===== config.mk =====
export PLATFORM = asap7
export DESIGN_NAME = mbe_seq_mult
export DESIGN_NICKNAME = d
export VERILOG_FILES = /design/src/rtl/mbe_pkg.sv /design/src/rtl/mbe_digit.sv /design/src/rtl/mbe_seq_mult.sv
export SDC_FILE = /design/constraint.sdc
export NUM_CORES = 1
export LEC_CHECK = 0
export BUFFER_PORTS_ARGS = -buffer_cell BUFx4_ASAP7_75t_R
export CORE_AREA = 1 1 14 14.2
export CORNER = TC
export CTS_CLUSTER_SIZE = 8
export DETAILED_ROUTE_END_ITERATION = 8
export DIE_AREA = 0 0 15 15.2
export GPL_TIMING_DRIVEN = 0
export SLEW_MARGIN = 0
export SYNTH_ARGS = -nofsm -noshare
export SYNTH_HDL_FRONTEND = slang
export SYNTH_SLANG_ARGS = --single-unit

===== constraint.sdc =====
# times in ps, capacitances in fF
create_clock -name clk -period 540 [get_ports clk]
set_clock_uncertainty 10 [all_clocks]
set_input_delay 162 -clock clk [delete_from_list [all_inputs] [get_ports clk]]
set_output_delay 162 -clock clk [all_outputs]
set_load 2 [all_outputs]

===== src/rtl/mbe_pkg.sv =====
// Shared types and helpers for the radix-4 modified-Booth multiplier family.
package mbe_pkg;

  typedef enum logic [1:0] {
    IDLE,
    BUSY,
    DONE
  } state_t;

  // Unsigned operands need one extra digit so the multiplier MSB is not read as a sign.
  function automatic int unsigned ndig(input int unsigned width, input logic signed_mode);
    return signed_mode ? width / 2 : width / 2 + 1;
  endfunction

  function automatic int unsigned acc_w(input int unsigned width);
    return 2 * width + 2;
  endfunction

endpackage


===== src/rtl/mbe_digit.sv =====
// Combinational radix-4 Booth digit: encodes one multiplier triplet and forms the signed partial product.
module mbe_digit #(
  parameter int unsigned W = 18
) (
  input  logic [2:0]   triplet,
  input  logic [W-1:0] a_ext,
  output logic         single,
  output logic         dbl,
  output logic         neg,
  output logic [W-1:0] pp
);

  logic [W-1:0] mag;

  always_comb begin
    single = triplet[1] ^ triplet[0];
    dbl    = (triplet[2] & ~triplet[1] & ~triplet[0]) | (~triplet[2] & triplet[1] & triplet[0]);
    neg    = triplet[2];
    mag    = '0;
    if (single) begin
      mag = a_ext;
    end else if (dbl) begin
      mag = {a_ext[W-2:0], 1'b0};
    end
    // Negating a zero magnitude yields zero, so triplet 111 contributes nothing.
    pp = neg ? (~mag + W'(1)) : mag;
  end

endmodule


===== src/rtl/mbe_seq_mult.sv =====
// Iterative radix-4 modified-Booth multiplier with valid/ready handshakes, one digit per cycle.
module mbe_seq_mult
  import mbe_pkg::*;
#(
  parameter int unsigned WIDTH = 8
) (
  input  logic                 clk,
  input  logic                 rst,
  input  logic                 in_valid,
  output logic                 in_ready,
  input  logic                 in_signed,
  input  logic [WIDTH-1:0]     in_a,
  input  logic [WIDTH-1:0]     in_b,
  output logic                 out_valid,
  input  logic                 out_ready,
  output logic [2*WIDTH-1:0]   out_prod
);

  localparam int unsigned ACC_W  = acc_w(WIDTH);
  localparam int unsigned BR_W   = WIDTH + 3;
  localparam int unsigned NDIG_S = ndig(WIDTH, 1'b1);
  localparam int unsigned NDIG_U = ndig(WIDTH, 1'b0);
  localparam int unsigned KW     = $clog2(NDIG_U);

  state_t             state, state_nxt;
  logic               mode;
  logic [ACC_W-1:0]   a_ext;
  logic [ACC_W-1:0]   acc;
  logic [ACC_W-1:0]   pp;
  logic [BR_W-1:0]    br;
  logic [KW-1:0]      k;
  logic               last;
  logic               single, dbl, neg;
  logic [2:0]         spare_unused;

  // The guard bits only absorb wrap-around; the digit sign is already folded into pp.
  assign spare_unused = {acc[ACC_W-1:2*WIDTH], neg};

  assign last = (k == (mode ? KW'(NDIG_S - 1) : KW'(NDIG_U - 1)));

  mbe_digit #(.W(ACC_W)) u_digit (
    .triplet (br[2:0]),
    .a_ext   (a_ext),
    .single  (single),
    .dbl     (dbl),
    .neg     (neg),
    .pp      (pp)
  );

  always_ff @(posedge clk) begin
    if (rst) begin
      state <= IDLE;
    end else begin
      state <= state_nxt;
    end
  end

  always_comb begin
    state_nxt = state;
    in_ready  = 1'b0;
    out_valid = 1'b0;
    out_prod  = acc[2*WIDTH-1:0];
    case (state)
      IDLE: begin
        in_ready = 1'b1;
        if (in_valid) state_nxt = BUSY;
      end
      BUSY: begin
        if (last) state_nxt = DONE;
      end
      DONE: begin
        out_valid = 1'b1;
        if (out_ready) state_nxt = IDLE;
      end
      default: state_nxt = IDLE;
    endcase
  end

  // br holds {ext, ext, b, b[-1]=0}; an arithmetic shift by 2 presents the next triplet
  // in br[2:0], and the extension bits are zero for unsigned so the same shift serves both modes.
  always_ff @(posedge clk) begin
    if (rst) begin
      mode  <= 1'b0;
      a_ext <= '0;
      br    <= '0;
      k     <= '0;
      acc   <= '0;
    end else begin
      case (state)
        IDLE: begin
          if (in_valid) begin
            mode  <= in_signed;
            a_ext <= {{(ACC_W-WIDTH){in_signed & in_a[WIDTH-1]}}, in_a};
            br    <= {{2{in_signed & in_b[WIDTH-1]}}, in_b, 1'b0};
            k     <= '0;
            acc   <= '0;
          end
        end
        BUSY: begin
          if (single | dbl) begin
            acc <= acc + (pp << {k, 1'b0});
          end
          br <= {{2{br[BR_W-1]}}, br[BR_W-1:2]};
          k  <= k + KW'(1);
        end
        default: ;
      endcase
    end
  end

endmodule


Word level (Yosys, flattened, before mapping)
Index checks and enable logic that the tools add are counted.
{ "word_totals": {"reg_bits": 44, "inputBits": 21, "output_inout_bits": 18, "elab_cells": 56} }
{ "classes": {"add_sub_neg": 3, "n_eq_ne": 7, "shift": 1, "mux": 17, "bitwise_logic": 14, "n_reduce_logical": 7} }
{ "op_table": {"columns": ["cell", "n"], "rows": [
  ["two-way mux 18 bit", 5],
  ["case mux 18 bit (2 select lines)", 1],
  ["case mux 11 bit (2 select lines)", 1],
  ["adder 18 x 1 -> 18 bit (second input constant)", 1],
  ["adder 18 bit", 1],
  ["inverter 18 bit", 1],
  ["<< shifter 18 x 4 -> 18 bit", 1],
  ["two-way mux 11 bit", 1],
  ["AND reduction 3 bit", 3],
  ["!= test 2 bit (second input constant)", 4],
  ["AND 1 bit", 6],
  ["two-way mux 2 bit", 3],
  ["two-way mux 3 bit", 2],
  ["case mux 2 bit (3 select lines)", 1],
  ["case mux 3 bit (2 select lines)", 1],
  ["inverter 1 bit", 4],
  ["AND reduction 2 bit", 2],
  ["adder 3 x 1 -> 3 bit (second input constant)", 1],
  ["equality test 3 bit", 1],
  ["equality test 2 x 1 -> 1 bit (second input constant)", 1],
  ["equality test 2 bit (second input constant)", 1],
  ["logical NOT 2 bit", 1],
  ["two-way mux 1 bit", 2],
  ["bitwise OR 1 bit", 2],
  ["other kinds (2)", 2]
]} }

Logic depth before layout (Yosys ltp)
Gate-level depths: netlist of run 1.
{ "depth": {"word_depth": 13, "mapped_depth": 18, "mapped_depth_nobuf": 16} }

Hierarchy
From an unflattened synthesis of run 1, not the netlist that was laid out.
{ "unflattened": {"hier_cells": 640, "area_unflattened_um2": 75.043} }
{ "modules_own_cells": {"columns": ["module", "n_inst", "cells_each", "area_per_inst_um2", "seq_area_each_um2"], "rows": [
  ["mbe_seq_mult", 1, 466, 55.725, 12.247],
  ["mbe_digit", 1, 174, 19.318, 0.000]
]} }

Worst setup path before layout of run 1
No wires, ideal clock.
{ "synth_timing": {"path_type": "register to register", "startpoint": "register br[1]", "endpoint": "register acc[11]", "setup_time_ps": 20.7, "t_arrival_ps": 547.1, "required_time_ps": 509.3, "slack_ps": -37.8, "stages_incl_launch_ff": 19, "n_path_buf": 2, "synth_period_minus_slack_ps": 577.8, "cell_sequence": "DFFHQNx1 BUFx6f BUFx6f XOR2x2 AO32x1 AO21x2 AND2x2 FAx1 INVx1 FAx1 INVx1 MAJx2 AO221x1 OA211x2 OA31x2 AO21x1 XNOR2x1 OA211x2 AOI21x1"} }
{ "synth_via": {"elab_chain_cells": 13, "word_cells_on_any_way": 19, "cone_classes": "2 x add/sub; 1 x eq/ne; 1 x shift; 5 x mux; 9 x bitwise; 1 x reduce/logical"} }
{ "synth_rtl": {"columns": ["item", "line", "rtl"], "rows": [
  ["start: declaration", "mbe_seq_mult.sv:30", "logic [BR_W-1:0] br;"],
  ["start signal: assignment", "mbe_seq_mult.sv:94", "br <= {{2{in_signed & in_b[WIDTH-1]}}, in_b, 1'b0};"],
  ["start signal: assignment", "mbe_seq_mult.sv:103", "br <= {{2{br[BR_W-1]}}, br[BR_W-1:2]};"],
  ["inverter 1 bit", "mbe_digit.sv:17", "dbl = (triplet[2] & ~triplet[1] & ~triplet[0]) | (~triplet[2] & triplet[1] & triplet[0]);"],
  ["AND 1 bit (2 in a row)", "mbe_digit.sv:17", null],
  ["bitwise OR 1 bit", "mbe_digit.sv:17", null],
  ["two-way mux 18 bit", "mbe_digit.sv:22", "end else if (dbl) begin"],
  ["two-way mux 18 bit", "mbe_digit.sv:20", "if (single) begin"],
  ["inverter 18 bit", "mbe_digit.sv:26", "pp = neg ? (~mag + W'(1)) : mag;"],
  ["adder 18 x 1 -> 18 bit", "mbe_digit.sv:26", null],
  ["two-way mux 18 bit", "mbe_digit.sv:26", null],
  ["<< shifter 18 x 4 -> 18 bit", "mbe_seq_mult.sv:101", "acc <= acc + (pp << {k, 1'b0});"],
  ["adder 18 bit", "mbe_seq_mult.sv:101", null],
  ["two-way mux 18 bit", "mbe_seq_mult.sv:100", "if (single | dbl) begin"],
  ["case mux 18 bit (2 select lines)", "mbe_seq_mult.sv:89", "case (state)"],
  ["end signal: assignment", "mbe_seq_mult.sv:101", null],
  ["end: declaration", "mbe_seq_mult.sv:28", "logic [ACC_W-1:0] acc;"]
]} }
Parallel ways exist; a longest one is shown, timed or not. The select of a mux whose other input is x is not followed.
A chain may end at the register's enable or synchronous reset.

Worst setup path in the final report of run 1
{ "layout_timing": {"startpoint": "register br[1]", "endpoint": "register acc[15]"} }
Same word-level chain as after synthesis.

==> impl_metrics.yaml, run 1 <==
status:
  status: "finished, violations left"
  violations: "negative setup slack"
clock_tree:
  htreeDepth: 2
  cts.clk_slew.worst_paths_ps: 29
  cts_tree: "built"
  cts_buffer_depth: 2
  postCtsHoldBufs: 0
  cts_buffers: 5
  cts-root-buf: "BUFx4"
  cts.sinks: 42
  clk_latency_ps: 60
timing:
  rsz0062_at_grt: "yes"
  whs_ps: 46.5
  setup-violations-final: 8
  relSlewSlack_pct: 69.5
  finalHoldViolations: 0
  setup_ws_ps: -35.3
  period_share_pct: 107
  max_freq_ghz: 1.74
  tightest_slew_ps: 97.5
  finalCriticalPeriod_ps: 575
  report.final.slew_viol_count: 0
detailed_routing:
  drt-initial-drc-count: 136
  wl_m3_um: 810
  drtAntennaViolNets: 0
  first_pass_iters: 4
  m2_length_um: 617
  dr_wl_m4_um: 123
  routedWlPerCell_um: 2.23
  vias_per_cell: 7.53
  wirelength_um: 1570
  vias: 5309
  drc_errors: 0
setup_path:
  required_ps: 580
  slowest_delay_ps: 57
  critical_path_arrival_ps: 615
  cp-start-kind: "flop"
  cp-end-kind: "flop"
  slowest_stage: "DFFHQNx1"
  worstPathMaxFanout: 7
  path_cells: "BUFx6f -> BUFx12f -> XOR2x2 -> AO32x1 -> AO21x2 -> AND2x4 -> FAx1 -> INVx1 -> FAx1 -> INVx1 -> MAJx2 -> AO221x1 -> OA211x2 -> OA31x2 -> AO21x2 -> AO211x2 -> NAND2x1 -> AO211x2"
  crit_type: "flop to flop"
  path_buf_inv: 4
  cp_top_family: "compound AO/OA/AOI/OAI gates"
grt:
  grtUsagem2_pct: 18.5
  grt_max_degree: 16
  grt_overflow: 0
  use_m4_pct: 2.04
  grt_pass1_vias: 4935
  grt_pass1_wl_um: 2470
  grt_busiest_layer: "M3"
  grt_use_total_pct: 8.40
  grtUsagem3_pct: 18.5
job:
  drv_cap: 0
layout:
  final_common_cell: "BUFx4"
  n_fill_cell: 897
  nets: 631
  fin_cells: 705
  area_growth_pct: 15.7
  antenna_cells: 0
  final_cell_mix: "BUFx4, NAND2x1, DFFHQNx1"
  post_route_cells_drive_above_1_share_pct: 44.8
  final_core_util_pct: 45.4
placed_design:
  place.gp.congestion: 0.592
  place_inst: 675
  dpl.hpwl_um: 1220
  place_ws_ps: -57.3
  port_buffers: 38
floorplan:
  initial_core_util_pct: 39.2
  die-height_um: 15.2
  die_w_um: 15
  core_area_um2: 168
  dieArea_um2: 228
  placementRows: 48
  io_pins: 39
logic_synthesis:
  synthDistinctLibCells: 47
  seq_area_frac_synth_pct: 18.6
  ys.flop_type: "DFFHQNx1"
  synth_area_um2: 65.9
  synth_top_area_share_pct: 18.6
  synth_top_area_cell: "DFFHQNx1"
  synth_warnings: 1
  ys_ff_latch: 42
  ys_async_sr_fraction_pct: 0
  synthCells: 541
  synth_area_leaders: "DFFHQNx1, OA211x2, NAND2x1, AND3x1, AOI21x1"
  syn_nets: 564
  syn_area_per_cell_um2: 0.122
hold_path:
  min_path_type: "flop to flop"
power_and_ir_drop:
  p_per_area_nw_per_um2: 4990
  p_leak_uw: 0.0741
  power.total_uw: 380
  ir_drop_v: 0.00140
==> final cells by class <==
cell class              instances  area, um2  area share (%)
plain buffers                  36       3.41            4.48
multi-input cells             422       48.8            64.0
flip-flops and latches         42       12.2            16.1
clock buffers                   6      0.948            1.24
well taps                      96       2.80            3.67
inverters                      41       1.85            2.43
clock inverters                 2      0.219           0.287
repair buffers                 60       5.98            7.84
==> state kept, by name, indices dropped and copies added (netlist names) <==
signal and count:
state 2, acc 16, k 3, a_ext 9, mode 1, br 11
==> repair_timing <==
action                                  4_1_cts  5_1_grt
endpoints found under the setup margin        9        9
gates resized for setup                      10        1
pin swaps                                    20       15
setup buffers                                15        8
==> worst register-to-register path, stage delays in order (launching register included) <==
cell	delay [ps]
DFFHQNx1	57
BUFx6f	24
BUFx12f	20
XOR2x2	29
AO32x1	29
AO21x2	34
AND2x4	26
FAx1	26
INVx1	25
FAx1	33
INVx1	16
MAJx2	31
AO221x1	30
OA211x2	39
OA31x2	34
AO21x2	35
AO211x2	27
NAND2x1	15
AO211x2	27
==> final timing paths <==
check | from | endpoint | slack (ps) | cells after the start
hold / removal | br[6]$_SDFFE_PP0P_ | br[4]$_SDFFE_PP0P_ | 47 | 1
setup reg to reg | br[1]$_SDFFE_PP0P_ | acc[15]$_SDFFE_PP0P_ | -35 | 18
hold reg to reg | br[6]$_SDFFE_PP0P_ | br[4]$_SDFFE_PP0P_ | 47 | 1
setup / recovery | br[1]$_SDFFE_PP0P_ | acc[15]$_SDFFE_PP0P_ | -35 | 18
==> report_power, final <==
group / switching [uW] / total, uW / internal (uW)
logic: 105 / 197 / 92.6
registers: 6.51 / 108 / 101
clock network: 37.6 / 75.4 / 37.8
==> metal layers <==
metal,up-vias,part of all wire (%)
M1,2105,-
M2,2913,39
M3,266,52
M4,25,7.8
M5,0,1.1
M6,0,0
M7,-,0
==> per-stage QoR <==
stage	TNS (ps)	cell area [um2]
after floorplan	-88.8	66.0
after global placement	-300	72.7
after detailed placement	-322	72.7
after CTS	-118	75.6
after global routing	-264	76.2
final	-146	76.2
==> kinds of logic (layout without fill, tap and decap cells) <==
| logic type | count (synthesis) | count (layout) | synth area share (%) |
|---|---|---|---|
| AO/OA/AOI/OAI | 202 | 202 | 40.2 |
| adder cells (fa/ha/maj) | 7 | 7 | 1.62 |
| AND/OR/NAND/NOR | 192 | 192 | 26.8 |
| flip-flops | 42 | 42 | 18.6 |
| buffers and inverters | 77 | 145 | 7.64 |
| XOR/XNOR | 21 | 21 | 5.16 |
==> cell usage after synthesis, types with 7 or more instances <==
library cell	instances
AO32x1	11
OAI21x1	7
AOI211x1	15
AND2x2	31
NOR2x1	18
AO21x1	33
DFFHQNx1	42
AOI21x1	26
OAI22x1	8
OA211x2	33
OA21x2	22
AO31x2	10
OR2x2	21
NAND2x1	42
AND3x1	36
INVx1	39
XOR2x2	7
OR3x1	24
BUFx2	28
XNOR2x2	12
AO221x1	10
No activity file was read; power rests on OpenSTA's default activity.
==> inputs of run 2 (changes only) <==
- CAP_MARGIN: unset -> 40
- CORE_AREA: 1 1 14 14.2 -> 1 1 14.8 15
- DIE_AREA: 0 0 15 15.2 -> 0 0 15.8 16
- SYNTH_HIERARCHICAL: unset -> 1
- SYNTH_MINIMUM_KEEP_SIZE: unset -> 0
==> run 2 against run 1 <==
The flow still finishes with violations (negative setup slack). Global-route usage fell by 0.24 points. Wire length rose by 10%. Die area rose by 11%. Sequential power fell by 5%. Final area rose by 12%. Setup slack got worse by 33 ps. Non-clock buffer count rose by 19. First-iteration DRC count rose by 32%. Sequential share of layout area fell by 1.7 points. Synthesized area rose by 11%. Synthesized cell count rose by 15%. Largest cell class unchanged.
==> impl_metrics.yaml, run 2 <==
logic_synthesis:
  syn_area_per_cell_um2: 0.117
  synth_area_um2: 73.0
  syn_nets: 645
  synth_warnings: 33
  synthCells: 623
grt:
  grt_overflow: 0
  grt_use_total_pct: 8.17
  use_m4_pct: 1.78
  grt_pass1_wl_um: 2720
  grt_busiest_layer: "M2"
  grtUsagem3_pct: 16.7
  grt_pass1_vias: 5579
  grt_max_degree: 36
  grtUsagem2_pct: 19.5
placed_design:
  place.gp.congestion: 0.578
  place_ws_ps: -95.2
  port_buffers: 37
  dpl.hpwl_um: 1320
timing:
  max_freq_ghz: 1.64
  rsz0062_at_grt: "yes"
  setup_ws_ps: -68.1
  finalHoldViolations: 0
  setup-violations-final: 9
  report.final.slew_viol_count: 0
  tightest_slew_ps: 79.9
  period_share_pct: 113
  relSlewSlack_pct: 75.0
  finalCriticalPeriod_ps: 608
  whs_ps: 44.1
floorplan:
  io_pins: 39
  core_area_um2: 190
  die-height_um: 16
  dieArea_um2: 253
  placementRows: 51
  die_w_um: 15.8
  initial_core_util_pct: 38.5
detailed_routing:
  routedWlPerCell_um: 2.15
  wirelength_um: 1730
  drc_errors: 0
  vias: 6178
  drt-initial-drc-count: 180
  first_pass_iters: 6
  vias_per_cell: 7.66
  drtAntennaViolNets: 0
hold_path:
  hp-start: "br[7]$_SDFFE_PP0P_"
  min_path_type: "flop to flop"
  whs_path_depth: 1
clock_tree:
  cts_tree: "built"
  clk_latency_ps: 60
  htreeDepth: 2
  postCtsHoldBufs: 0
  cts_buffer_depth: 2
  cts-root-buf: "BUFx4"
  cts.clk_slew.worst_paths_ps: 29
  cts.sinks: 42
  cts_buffers: 5
layout:
  largest-register: "acc"
  final-seq-area_um2: 12.2
  nets: 726
  area_growth_pct: 16.6
  post_route_cells_drive_above_1_share_pct: 49.9
  antenna_cells: 0
  n_fill_cell: 984
  final_common_cell: "OA211x2"
  multi_input_area_um2: 55.3
  reg_top3: "acc x16, br x11, a_ext x9"
  largest_register_ffs: 16
  final_cell_mix: "OA211x2, INVx1, NAND2x1"
setup_path:
  cp-startpoint: "br[0]$_SDFFE_PP0P_"
  reg2regPathDepth: 17
  required_ps: 589
  crit_type: "flop to flop"
  cp-start-kind: "flop"
  worstPathMaxFanout: 7
  cp-end-kind: "flop"
  critical_path_arrival_ps: 657
  r2r-start: "br[0]$_SDFFE_PP0P_"
power_and_ir_drop:
  p_leak_uw: 0.0866
  p_per_area_nw_per_um2: 4450
  ir_drop_v: 0.00122
  power.total_uw: 379
status:
  status: "finished, violations left"
  violations: "negative setup slack"
job:
  drv_cap: 0
-- run 2: cell type report --
| type | instances | area share [%] |
|---|---|---|
| Sequential cell | 42 | 14.4 |
| Clock buffer | 6 | 0.839 |
| Clock inverter | 2 | 0.223 |
| Tap cell | 102 | 3.49 |
| Buffer | 41 | 4.69 |
| Inverter | 53 | 2.88 |
| Timing Repair Buffer | 74 | 8.58 |
| Multi-Input combinational cell | 487 | 64.9 |
-- run 2: worst paths after layout --
kind,to,slack (ps)
min,br[5]$_SDFFE_PP0P_,44
max reg2reg,acc[15]$_SDFFE_PP0P_,-68
min reg2reg,br[5]$_SDFFE_PP0P_,44
max,acc[15]$_SDFFE_PP0P_,-68
-- run 2: power breakdown --
part	switching (uW)	internal, uW
combinational	105	108
clock	37.0	26.7
sequential	3.81	98.9
-- run 2: metal layers --
layer	wire length, um	vias to the layer above
M1	-	2421
M2	717	3426
M3	868	307
M4	126	24
M5	21	0
M6	0	0
M7	0	-
-- run 2: what timing repair did --
action                     in CTS  in global routing
gates resized for setup         9                 16
setup endpoints to repair      10                 11
setup buffers                  27                 10
pin swaps                      35                 36
-- run 2: stage by stage --
stage	util [%]	TNS, ps	area (um2)	cells
final	44.9	-480	85.2	807
after global routing	44.9	-600	85.2	807
after CTS	44.1	-455	83.6	797
after detailed placement	42.1	-624	79.9	762
after global placement	42.1	-604	79.9	762
after floorplan	-	-267	73.2	623
-- run 2: critical path: stages, from the launching register on --
cell	delay, ps
DFFHQNx1	62
INVx2	18
BUFx6f	25
OR2x2	25
OA211x2	37
OA31x2	29
OR5x1	49
NAND2x1	18
XNOR2x2	40
NAND2x1	15
OA211x2	29
OA31x2	31
XNOR2x2	41
OR5x1	52
OR4x1	49
AO31x2	24
XNOR2x1	19
AO32x1	29
==> inputs of run 3 (changes only) <==
- HOLD_SLACK_MARGIN: unset -> 12.0
- SETUP_SLACK_MARGIN: unset -> 20.0
==> run 3 against run 2 <==
The flow still finishes with violations (negative setup slack). Final area up 0.22%. Non-clock buffer count increased by 2. Cell count grew 0.25%. First-iteration DRC count grew 7.8%. Wire length increased by 0.35%. Sequential share of layout area about the same. Maximum frequency down 0.11%. Critical path depth increased by 1. Sequential power about the same. Utilization increased by 0.10 points. Critical path type unchanged.
==> impl_metrics.yaml, run 3 (synthesis results as in run 2) <==
status:
  status: "finished, violations left"
  violations: "negative setup slack"
clock_tree:
  cts_buffer_depth: 2
  clk_latency_ps: 62
  htreeDepth: 2
  cts.sinks: 42
  cts-root-buf: "BUFx4"
  postCtsHoldBufs: 0
  cts_buffers: 5
  cts_tree: "built"
  cts.clk_slew.worst_paths_ps: 31
detailed_routing:
  routedWlPerCell_um: 2.15
  drc_errors: 0
  drtAntennaViolNets: 0
  vias: 6153
  wirelength_um: 1740
  drt-initial-drc-count: 194
  vias_per_cell: 7.61
  first_pass_iters: 4
hold_path:
  whs_path_depth: 1
  min_path_type: "flop to flop"
  hp-start: "br[7]$_SDFFE_PP0P_"
  whs_endpoint: "br[5]$_SDFFE_PP0P_"
power_and_ir_drop:
  pwr-share-seq_pct: 27.0
  pwr-share-comb_pct: 56.3
  p_clk_share_pct: 16.7
  ir_drop_v: 0.00121
  switchingPower_uw: 146
  cell_internal_pwr_uw: 235
  p_per_area_nw_per_um2: 4460
  power.total_uw: 380
  p_leak_uw: 0.0868
  sw_frac_of_total_pct: 38.3
floorplan:
  core_area_um2: 190
  dieArea_um2: 253
  die-height_um: 16
  initial_core_util_pct: 38.5
  placementRows: 51
  die_w_um: 15.8
  io_pins: 39
grt:
  grt_use_total_pct: 8.18
  grt_pass1_wl_um: 2720
  grt_overflow: 0
  grt_max_degree: 36
  grt_pass1_vias: 5586
layout:
  post_route_cells_drive_above_1_share_pct: 49.9
  antenna_cells: 0
  largest_register_ffs: 16
  area_growth_pct: 16.8
  nets: 728
  largest-register: "acc"
  reg_top3: "acc x16, br x11, a_ext x9"
  final_cell_mix: "INVx1, OA211x2, NAND2x1"
timing:
  finalCriticalPeriod_ps: 609
  report.final.slew_viol_count: 0
  finalHoldViolations: 0
  fin_tns_setup_ps: -476
  relSlewSlack_pct: 75.1
  rsz0062_at_grt: "yes"
  period_share_pct: 113
  setup-violations-final: 9
  max_freq_ghz: 1.64
  tightest_slew_ps: 79.8
  setup_ws_ps: -68.8
setup_path:
  cp-end-kind: "flop"
  crit_type: "flop to flop"
  worstPathMaxFanout: 5
  critical_path_arrival_ps: 657
  timing.rr.end: "acc[12]$_SDFFE_PP0P_"
  cp-start-kind: "flop"
  r2r-start: "br[0]$_SDFFE_PP0P_"
  required_ps: 588
  reg2regPathDepth: 18
  regToRegSetupSlack_ps: -69
placed_design:
  dpl.hpwl_um: 1320
  place.gp.congestion: 0.578
  port_buffers: 37
job:
  drv_cap: 0
run 3: changes by cell type in the layout (fill, tap and decap cells not counted):
| cell | previous run | this run |
|---|---|---|
| BUFx4f | 2 | 1 |
| BUFx6f | 8 | 9 |
| INVx2 | 4 | 3 |
| BUFx3 | 41 | 43 |
| INVx1 | 47 | 48 |
run 3: power groups by stage:
stage / Combinational [uW] / Clock (uW) / Sequential (uW)
after floorplan: 165 / 0 / 106
after global placement: 189 / 0 / 107
after detailed placement: 190 / 0 / 107
after CTS: 206 / 64.5 / 103
after global routing: 222 / 67.2 / 103
final: 214 / 63.5 / 103
run 3: metrics by stage:
step	instance area [um2]	std cells	worst slack (ps)	hold slack [ps]	util, %
final	85.4	809	-68.8	43.8	45.0
after global routing	85.4	809	-80.3	47.1	45.0
after CTS	83.9	799	-70.3	44.0	44.3
after detailed placement	79.9	762	-95.2	47.0	42.1
after global placement	79.9	762	-93.4	47.5	42.1
after floorplan	73.2	623	-51.6	45.4	-
run 3: worst max path at each step:
stage	startpoint	endpoint	slack (ps)	cells after the start
finish	br[0]$_SDFFE_PP0P_	acc[12]$_SDFFE_PP0P_	-69	18
global route	br[0]$_SDFFE_PP0P_	acc[12]$_SDFFE_PP0P_	-80	18
CTS	br[0]$_SDFFE_PP0P_	acc[12]$_SDFFE_PP0P_	-70	17
detailed placement	br[0]$_SDFFE_PP0P_	acc[12]$_SDFFE_PP0P_	-95	17
global placement	br[0]$_SDFFE_PP0P_	acc[12]$_SDFFE_PP0P_	-93	17
floorplan	br[0]$_SDFFE_PP0P_	acc[12]$_SDFFE_PP0P_	-52	17
run 3: repair_timing:
action,in CTS,in global routing
pin swaps,41,34
endpoints found under the setup margin,11,11
gates resized for setup,14,11
setup buffers,29,10
run 3: cell type report:
| cell class | instances | area (um2) |
|---|---|---|
| fillers | 983 | 104 |
| multi-input cells | 487 | 55.3 |
| flip-flops and latches | 42 | 12.2 |
| repair buffers | 76 | 7.48 |
| plain buffers | 41 | 4.02 |
| well taps | 102 | 2.97 |
| inverters | 53 | 2.43 |
| clock buffers | 6 | 0.714 |
| clock inverters | 2 | 0.190 |
run 3: metal layers:
layer  up-vias  track usage, %  routed length (um)
M4          28            1.85                 126
M7           -               0                   0
M6           0               0                   1
M5           2            1.35                  23
M3         308            16.8                 867
M2        3390            19.4                 718
M1        2425               -                   -
run 3: critical path: stages, from the launching register on:
cell	delay (ps)
DFFHQNx1	62
INVx2	18
BUFx6f	24
BUFx12f	17
AND2x2	20
AO21x1	23
OA21x2	26
OR5x1	54
NAND2x1	19
XNOR2x2	40
AND2x4	21
AO211x2	25
AOI22x1	19
XNOR2x2	45
OR5x1	47
AO21x2	33
AND5x1	24
OR5x1	37
AO33x2	39
